**src/rtl/adder_bist_pkg.sv**
```systemverilog
// Shared definitions for the adder self-test controller: FSM states,
// LFSR feedback mask and the directed opening vectors.
package adder_bist_pkg;

    typedef enum logic [1:0] {
        IDLE  = 2'd0,
        RUN   = 2'd1,
        DRAIN = 2'd2,
        DONE  = 2'd3
    } state_e;

    // Right-shifting Galois mask for x^32 + x^22 + x^2 + x + 1
    localparam logic [31:0] LFSR_TAPS = 32'h8020_0003;

    localparam int NUM_DIRECTED = 4;

    typedef struct packed {
        logic [15:0] a;
        logic [15:0] b;
        logic        cin;
    } vec_t;

    // Directed table; callers truncate operands to their own width
    function automatic vec_t directed_vec(input logic [1:0] idx);
        vec_t v;
        case (idx)
            2'd0:    v = {16'd0,   16'd0, 1'b1};
            2'd1:    v = {16'd14,  16'd1, 1'b1};
            2'd2:    v = {16'd5,   16'd0, 1'b0};
            default: v = {16'd999, 16'd0, 1'b1};
        endcase
        return v;
    endfunction

endpackage

```
**src/rtl/bist_lfsr32.sv**
```systemverilog
// 32-bit Galois LFSR with seed reload and enable-gated advance.
module bist_lfsr32
    import adder_bist_pkg::*;
#(
    parameter logic [31:0] SEED = 32'hACE1_0001
) (
    input  logic        clk,
    input  logic        rst,
    input  logic        load_i,
    input  logic        en_i,
    output logic [31:0] state_o
);

    logic [31:0] state_q;
    logic [31:0] state_d;

    always_comb begin
        state_d = state_q;
        if (load_i) begin
            state_d = SEED;
        end else if (en_i) begin
            state_d = state_q[0] ? ((state_q >> 1) ^ LFSR_TAPS) : (state_q >> 1);
        end
    end

    always_ff @(posedge clk) begin
        if (rst) begin
            state_q <= SEED;
        end else begin
            state_q <= state_d;
        end
    end

    assign state_o = state_q;

endmodule

```
**config.mk**
```make
export PLATFORM = ihp-sg13g2
export DESIGN_NAME = bist_lfsr32
export DESIGN_NICKNAME = d
export VERILOG_FILES = /design/src/rtl/adder_bist_pkg.sv /design/src/rtl/bist_lfsr32.sv
export SDC_FILE = /design/constraint.sdc
export NUM_CORES = 1
export LEC_CHECK = 0
export BUFFER_PORTS_ARGS = -buffer_cell sg13g2_buf_4
export CAP_MARGIN = 20
export CORE_MARGIN = 17
export CORE_UTILIZATION = 58
export CTS_CLUSTER_SIZE = 5
export DETAILED_ROUTE_END_ITERATION = 6
export PLACE_DENSITY = 0.83
export SYNTH_ARGS = -nofsm -noshare
export SYNTH_HDL_FRONTEND = slang
export SYNTH_SLANG_ARGS = --single-unit
export TNS_END_PERCENT = 20
```
**constraint.sdc**
```tcl
create_clock -name clk -period 1.6 [get_ports clk]
set_clock_uncertainty 0.15 [all_clocks]
set_input_delay 0.4 -clock clk [delete_from_list [all_inputs] [get_ports clk]]
set_output_delay 0.4 -clock clk [all_outputs]
set_load 0.05 [all_outputs]
```
## Word-level counts from Yosys, hierarchy flattened

Index checks and enable logic that the tools add are counted.

- Word-level logic and storage cells: 4
- Register bits after elaboration: 32
- Output and inout bits: 32

- Bitwise gates (word level): 1
- Muxes and demuxes: 1
- Reductions and logical operators: 1

Operators with widths:

| operator | number |
|---|---|
| $mux W32 | 1 |
| $not A3 Y4 | 1 |
| $reduce_or A2 Y1 | 1 |

## Depth between registers and ports, before layout

Gate-level depths: netlist of the first run.

- Depth in word-level cells: 2
- Gate-level depth with buffers: 4

## Least setup slack after synthesis of the first run

Ideal clock, no wire load.

- Kind: in2reg
- Start point: input rst
- End point: register state_q[2] (netlist: state_o[2])
- Arrival: 0.711 ns
- Library setup time: 0.121 ns
- Required time: 1.329 ns
- Stages on the path: 4
- Setup slack: 0.617 ns
- Cells stage by stage: or2_1 > buf_4 > buf_8 > a21oi_2

- Longest elaborated chain between the ends: 1

Ends and longest elaborated chain:

| item | RTL line | RTL |
|---|---|---|
| start: declaration | bist_lfsr32.sv:8 | `input logic rst,` |
| $reduce_or A2 Y1 (no line) | - |  |
| end signal: assignment | bist_lfsr32.sv:30 | `state_q <= state_d;` |
| end: declaration | bist_lfsr32.sv:14 | `logic [31:0] state_q;` |

No other way between the ends.
A chain may end at the register's enable or synchronous reset.

## Worst setup path in the final report of the first run

- Start point: register state_q[0] (netlist: state_o[0])
- End point: output state_o[0]

RTL lines:

| item | RTL line | RTL |
|---|---|---|
| end: declaration | bist_lfsr32.sv:11 | `output logic [31:0] state_o` |

No word-level cell between the ends.

==> results of run 1 <==
## through the flow
stage	instances	total power, mW
after CTS	223	1.48
final	223	1.48
after detailed placement	214	1.21
after global placement	214	1.21
after floorplan	173	1.19
after global routing	223	1.53
## final cells by class
class | instances | area, um2 | share of cell area [%]
Timing Repair Buffer | 51 | 642 | 18.4
Multi-Input combinational cell | 99 | 967 | 27.7
Sequential cell | 32 | 1570 | 44.9
Clock buffer | 9 | 81.6 | 2.34
Tie cell | 32 | 232 | 6.65
## power by group
part           switching (mW)  internal [mW]
logic                  0.0720         0.0463
clock network           0.169          0.110
registers             0.00862           1.07
total                   0.250           1.23
## routing by layer
layer	vias to the layer above	global-route usage, %	part of all wire [%]	routed length (um)
Metal5	-	0	0	0
Metal4	0	0	0.43	19
Metal3	9	9.31	41	1810
Metal2	470	17.5	58	2560
Metal1	614	-	-	-
## worst max-delay path by stage
stage / endpoint / slack [ns]
floorplan: state_o[2]$_SDFFE_PP0P_ / 0.62
global placement: state_o[16]$_SDFFE_PP1P_ / 0.36
detailed placement: state_o[15]$_SDFFE_PP0P_ / 0.34
CTS: state_o[0] / 0.37
global route: state_o[0] / 0.32
finish: state_o[0] / 0.38
## synth_stat cells
master    number
dfrbpq_1      32
a21oi_2       20
buf_4          3
or2_1          1
nor2_1         1
nand2b_1      30
o21ai_1        1
buf_8          7
nand3_1        7
nand2_1       31
nor2_2         1
tiehi          1
xor2_1         1
a21oi_1        4
xnor2_1        2
## kinds of logic after synthesis
logic type      after synthesis  share of synthesized area, %
simple gates                 71                          21.4
flops                        32                          57.0
compound gates               25                          12.2
buf+inv                      10                          7.59
xor+xnor                      3                          1.58
other cells                   1                         0.264
==> flow_summary.yaml, run 1 <==
floorplanning:
  start_util_pct: 62.8
  io_pins: 36
  tap_cells: 0
  die_area_um2: 10600
  die_height_um: 103
  rows: 17
  dieWidth_um: 103
  core_area_um2: 4380
worst_setup_path:
  critPathMaxStageDelay_ns: 0.27
  ff2ff_path_depth: 3
  start_kind: "register"
  r2r_setup_slack_ns: 0.77
  path_depth: 1
  regToRegEndpoint: "state_o[21]$_SDFFE_PP1P_"
  path_class: "register to primary output"
  cp-startpoint: "state_o[0]$_SDFFE_PP1P_"
  cp_cell_sequence: "buf_4"
  cp_top_family: "flip-flops"
  rr_startpoint: "state_o[0]$_SDFFE_PP1P_"
  worstPathRequired_ns: 1.05
  crit_fanout: 5
  crit_path_end_kind: "primary output"
  slowest_stage: "dfrbpq_1"
  worstPathArrival_ns: 0.67
  path_buf_inv: 1
finish:
  nFillCells: 181
  final_common_cell: "buf_4"
  fin_nets: 229
  largest_register_ffs: 32
  syn2layout_area_growth_pct: 26.9
  antenna_cells: 0
  final_area_um2: 3490
  drive_gt1_share_pct: 30.0
  final_util_pct: 79.7
  final_cell_mix: "buf_4 (35), dfrbpq_1 (32), tiehi (32), nand2_1 (31), nand2b_1 (30)"
synth:
  synth.area.top_cells: "dfrbpq_1 (57%), a21oi_2 (11%), nand2b_1 (9.9%)"
  synth_largest_area_cell: "dfrbpq_1"
  ys_warn_count: 1
  seq_area_frac_synth_pct: 57.0
  yosysUniqueCellTypes: 15
  post_synth.cell_area_avg_um2: 19.4
  synth_area_um2: 2750
  synth.top_cell.area_share_pct: 57.0
  syn_inst: 142
  ys_ff_latch: 32
clocking:
  cts_setup_buffers: 0
  clkTransAtPathRegs_ns: 0.05
  ctsResizeCount: 0
  clock-sinks: 32
  htree_levels: 3
  cts_tree: "built"
  cts-root-buf: "buf_2"
  ctsHoldBuffers: 0
  cts_made_buffers: 9
  clkLatencyLatePin_ns: 0.23
  clockBufferDepth: 2
power:
  p_leak_nw: 81.3
  peakVddDrop_v: 0.00325
  powerDensity_nw_per_um2: 423
place:
  post-dp-hpwl_um: 3560
  io_buffers: 35
  gp_congestion: 0.489
  dpl_cell_area_um2: 3410
  pre_cts_slack_ns: 0.341
timing:
  tightest_slew_ns: 0.241
  fmax_ghz: 0.822
  final-setup-viol-count: 0
  drv_slew: 0
  max_slew_margin_pct: 90.4
  post-route-period-util_pct: 76.0
  post-route-min-period_ns: 1.22
  setup_ws_ns: 0.383
  worst_hold_slack_ns: 0.170
  hold_violations: 0
  rsz0062_at_grt: "false"
  finalSetupTns_ns: 0
  drv_fanout: 0
global_route:
  grt_overflow: 0
  grtUsageTotal_pct: 6.43
  antenna_found_initial: 0
  first_global_vias: 1178
  grt_pass1_wl_um: 7250
  grt_max_degree: 9
hold_path:
  hp-class: "register to register"
  holdPathEnd: "state_o[18]$_SDFFE_PP0P_"
  hold_depth: 2
  hp-start: "state_o[19]$_SDFFE_PP0P_"
run:
  maxCapViolCount: 0
run_status:
  outcome: "completed"
routing:
  num_vias: 1093
  drt-total-wl_um: 4390
  drc: 0
  postRouteAntennaNets: 0
  vias_per_cell: 4.90
  firstDrtPassIters: 4
  wl_per_cell_um: 19.7
  drt-initial-drc-count: 62
Note: power is estimated with default switching activity, not from simulation.
==> run 2: changes to the inputs <==
CORE_UTILIZATION = 54   (was 58)
PLACE_DENSITY = 0.78   (was 0.83)
clock period = 1.25 ns   (was 1.6 ns; I/O delays follow)
==> flow_summary.yaml, run 2 (same netlist as run 1, synthesis figures left out) <==
run_status:
  outcome: "completed"
place:
  gp_congestion: 0.529
  pre_cts_slack_ns: 0.126
  io_buffers: 35
  post-dp-hpwl_um: 3450
  placed_cells: 212
finish:
  drive_gt1_share_pct: 31.7
  fin_nets: 227
  antenna_cells: 0
  largest_register_ffs: 32
  syn2layout_area_growth_pct: 28.9
  fin_cells: 221
  final_cell_mix: "buf_4 (44), dfrbpq_1 (32), tiehi (32), nand2_1 (31), nand2b_1 (30)"
  final_common_cell: "buf_4"
clocking:
  clock-sinks: 32
  ctsResizeCount: 0
  cts-root-buf: "buf_4"
  cts_made_buffers: 9
  cts_setup_buffers: 0
  clockBufferDepth: 2
  clkTransAtPathRegs_ns: 0.04
  cts_tree: "built"
  clkLatencyLatePin_ns: 0.21
  htree_levels: 3
  ctsHoldBuffers: 0
worst_setup_path:
  worstPathArrival_ns: 0.63
  cp-startpoint: "state_o[0]$_SDFFE_PP1P_"
  slowest_stage: "dfrbpq_1"
  worstPathRequired_ns: 0.79
  rr_startpoint: "state_o[0]$_SDFFE_PP1P_"
  crit_path_end_kind: "primary output"
  path_class: "register to primary output"
  critPathMaxStageDelay_ns: 0.25
  start_kind: "register"
  cp_cell_sequence: "buf_4"
  path_buf_inv: 1
  cp_top_family: "flip-flops"
  crit_fanout: 5
floorplanning:
  dieWidth_um: 105
  die_height_um: 105
  die_area_um2: 11100
  rows: 18
  core_area_um2: 4830
  start_util_pct: 56.9
  tap_cells: 0
  io_pins: 36
global_route:
  antenna_found_initial: 0
  grtUsageTotal_pct: 5.98
  grt_max_degree: 9
  first_global_vias: 1120
  grt_pass1_wl_um: 7050
  grt_overflow: 0
timing:
  tightest_slew_ns: 0.191
  fmax_ghz: 0.915
  final-setup-viol-count: 0
  finalSetupTns_ns: 0
  max_slew_margin_pct: 92.4
  post-route-min-period_ns: 1.09
  rsz0062_at_grt: "false"
  drv_fanout: 0
  hold_violations: 0
  post-route-period-util_pct: 87.5
  setup_ws_ns: 0.157
  worst_hold_slack_ns: 0.169
  drv_slew: 0
routing:
  drt-initial-drc-count: 35
  drc: 0
  wl_metal3_um: 1870
  postRouteAntennaNets: 0
  firstDrtPassIters: 4
  metal2_length_um: 2450
  metal4_wirelength_um: 49
  wl_per_cell_um: 19.8
  drt-total-wl_um: 4370
  vias_per_cell: 4.90
  num_vias: 1082
hold_path:
  hp-class: "register to register"
  hp-start: "state_o[13]$_SDFFE_PP0P_"
run:
  maxCapViolCount: 0
power:
  peakVddDrop_v: 0.00557
  powerDensity_nw_per_um2: 570
  p_leak_nw: 105
[run 2: cell types whose count changed in the layout (fill, tap and decap cells not counted)]
| cell | previous run | this run |
|---|---|---|
| buf_8 | 1 | 2 |
| buf_1 | 14 | 9 |
| buf_2 | 10 | 3 |
| buf_4 | 35 | 44 |
[run 2: layer usage]
metal,global-route usage (%),vias up,share of wire (%)
Metal2,15.2,462,56
Metal5,0,-,0
Metal4,0,0,1.1
Metal1,-,608,-
Metal3,9.44,12,43
[run 2: path summary, 6_finish.rpt]
kind                                                 end  slack (ns)  cells after the start
worst max-delay path                          state_o[0]        0.16                      1
worst min-delay path            state_o[12]$_SDFFE_PP0P_        0.17                      2
worst max register to register  state_o[21]$_SDFFE_PP1P_        0.43                      3
worst min register to register  state_o[12]$_SDFFE_PP0P_        0.17                      2
[run 2: layout make-up]
| type | count | area [um2] |
|---|---|---|
| flip-flops and latches | 32 | 1570 |
| fillers | 223 | 1290 |
| multi-input cells | 99 | 967 |
| repair buffers | 49 | 648 |
| tie cells | 32 | 232 |
| clock buffers | 9 | 131 |
[run 2: through the flow]
step	instance area [um2]	utilization, %	power (mW)
2_1_floorplan	2980	-	1.52
3_3_place_gp	3410	70.6	1.55
3_5_place_dp	3410	70.6	1.55
4_1_cts	3550	73.3	2.03
5_1_grt	3550	73.3	2.09
6_report	3550	73.3	2.02
[run 2: where the power goes]
part	switching (mW)	internal [mW]	total, mW
Combinational	0.0925	0.0615	0.154
Sequential	0.0115	1.38	1.39
Clock	0.218	0.262	0.480
Total	0.322	1.70	2.02
==> run 3: changes to the inputs <==
CELL_PAD_IN_SITES_DETAIL_PLACEMENT = 1   (was not set)
CELL_PAD_IN_SITES_GLOBAL_PLACEMENT = 1   (was not set)
CORE_UTILIZATION = 39   (was 54)
MAX_ROUTING_LAYER = Metal4   (was not set)
PLACE_DENSITY = 0.73   (was 0.78)
clock period = 1 ns   (was 1.25 ns; I/O delays follow)
==> flow_summary.yaml, run 3 (same netlist as run 1, synthesis figures left out) <==
run_status:
  outcome: "completed"
timing:
  max_slew_margin_pct: 94.8
  rsz0062_at_grt: "true"
  post-route-period-util_pct: 96.5
  setup_ws_ns: 0.0350
  fmax_ghz: 1.04
  drv_fanout: 0
  post-route-min-period_ns: 0.965
  final-setup-viol-count: 0
  drv_slew: 0
  tightest_slew_ns: 0.129
  hold_violations: 0
  finalSetupTns_ns: 0
place:
  pre_cts_slack_ns: 0.00456
  gp_congestion: 0.578
  post-dp-hpwl_um: 3860
  dpl_cell_area_um2: 3530
  io_buffers: 35
finish:
  final_cell_mix: "tiehi (32), nand2_1 (31), buf_8 (31), nand2b_1 (30), dfrbpq_1 (28)"
  syn2layout_area_growth_pct: 42.2
  seqCellArea_um2: 1570
  largest_register_ffs: 32
  drive_gt1_share_pct: 34.1
  multi_input_area_um2: 967
  final_common_cell: "tiehi"
  final_util_pct: 59.0
  nFillCells: 426
  fin_nets: 232
  antenna_cells: 0
  final_area_um2: 3910
clocking:
  cts_tree: "built"
  ctsHoldBuffers: 0
  clockBufferDepth: 2
  clkLatencyLatePin_ns: 0.22
  clkTransAtPathRegs_ns: 0.04
  cts_made_buffers: 9
  clock-sinks: 32
  cts-root-buf: "buf_4"
  htree_levels: 3
  cts_setup_buffers: 0
global_route:
  grt_most_used_layer: "Metal2"
  grt_pass1_wl_um: 8190
  antenna_found_initial: 0
  grtUsageTotal_pct: 7.56
  grt_overflow: 0
  first_global_vias: 1242
  grt_max_degree: 9
  grtUsagemetal4_pct: 0
  gr-usage-metal3_pct: 8.28
  use_metal2_pct: 14.2
worst_setup_path:
  worstPathArrival_ns: 0.57
  r2r_setup_slack_ns: 0.22
  start_kind: "register"
  slowest_stage: "dfrbpq_2"
  ff2ff_path_depth: 3
  rr_startpoint: "state_o[0]$_SDFFE_PP1P_"
  path_buf_inv: 1
  critPathMaxStageDelay_ns: 0.24
  worstPathRequired_ns: 0.60
  cp_top_family: "flip-flops"
  cp_cell_sequence: "buf_8"
  regToRegEndpoint: "state_o[21]$_SDFFE_PP1P_"
  crit_path_end_kind: "primary output"
  crit_fanout: 5
  path_class: "register to primary output"
run:
  maxCapViolCount: 0
hold_path:
  hp-class: "input port to register"
  hp-start: "load_i"
  holdPathEnd: "state_o[29]$_SDFFE_PP1P_"
  hold_depth: 3
routing:
  postRouteAntennaNets: 0
  drc: 0
  vias_per_cell: 4.95
  drt-total-wl_um: 5130
  num_vias: 1118
  wl_per_cell_um: 22.7
  drt-initial-drc-count: 38
  firstDrtPassIters: 4
floorplanning:
  rows: 21
  dieWidth_um: 118
  start_util_pct: 41.5
  core_area_um2: 6630
  io_pins: 36
  die_height_um: 118
  die_area_um2: 13900
  tap_cells: 0
power:
  powerDensity_nw_per_um2: 663
  peakVddDrop_v: 0.00734
  power.total_mw: 2.59
  p_leak_nw: 183
-- run 3: cell count changes in the layout (fill, tap and decap cells not counted) --
cell,delta
buf_4,-26
buf_16,+1
buf_8,+29
dfrbpq_1,-4
buf_2,-1
dfrbpq_2,+4
buf_1,+2
-- run 3: report_power, final --
group          switching [mW]  internal, mW  total (mW)
Combinational           0.124         0.112       0.236
Sequential             0.0176          1.72        1.74
Clock                   0.289         0.328       0.617
-- run 3: per-layer routing --
layer	vias to the layer above	wire, um
Metal1	620	-
Metal2	494	3060
Metal3	4	2060
Metal4	0	10
Metal5	-	0
-- run 3: timing repair --
action	CTS	global route
setup endpoints to repair	3	27
cloned	0	0
resized for setup	4	27
-- run 3: metrics by stage --
| stage | cells | hold slack, ns |
|---|---|---|
| finish | 226 | 0.109 |
| global route | 226 | 0.0908 |
| detailed placement | 217 | 0.163 |
| global placement | 217 | 0.151 |
| CTS | 226 | 0.0972 |
| floorplan | 173 | 0.237 |
-- run 3: how the worst max path moves through the flow --
stage / start / endpoint / slack [ns] / depth (start not counted)
finish: state_o[0]$_SDFFE_PP1P_ / state_o[0] / 0.03 / 1
global route: state_o[11]$_SDFFE_PP0P_ / state_o[11] / -0.01 / 1
CTS: state_o[23]$_SDFFE_PP1P_ / state_o[23] / 0.005 / 1
detailed placement: en_i / state_o[21]$_SDFFE_PP1P_ / 0.005 / 5
global placement: rst / state_o[22]$_SDFFE_PP1P_ / 0.03 / 4
floorplan: state_o[0]$_SDFFE_PP1P_ / state_o[21]$_SDFFE_PP1P_ / 0.08 / 3
-- run 3: layout make-up --
type / count / area share, %
clock buffers: 9 / 3.34
multi-input cells: 99 / 24.7
flip-flops and latches: 32 / 40.3
tie cells: 32 / 5.94
repair buffers: 54 / 25.7
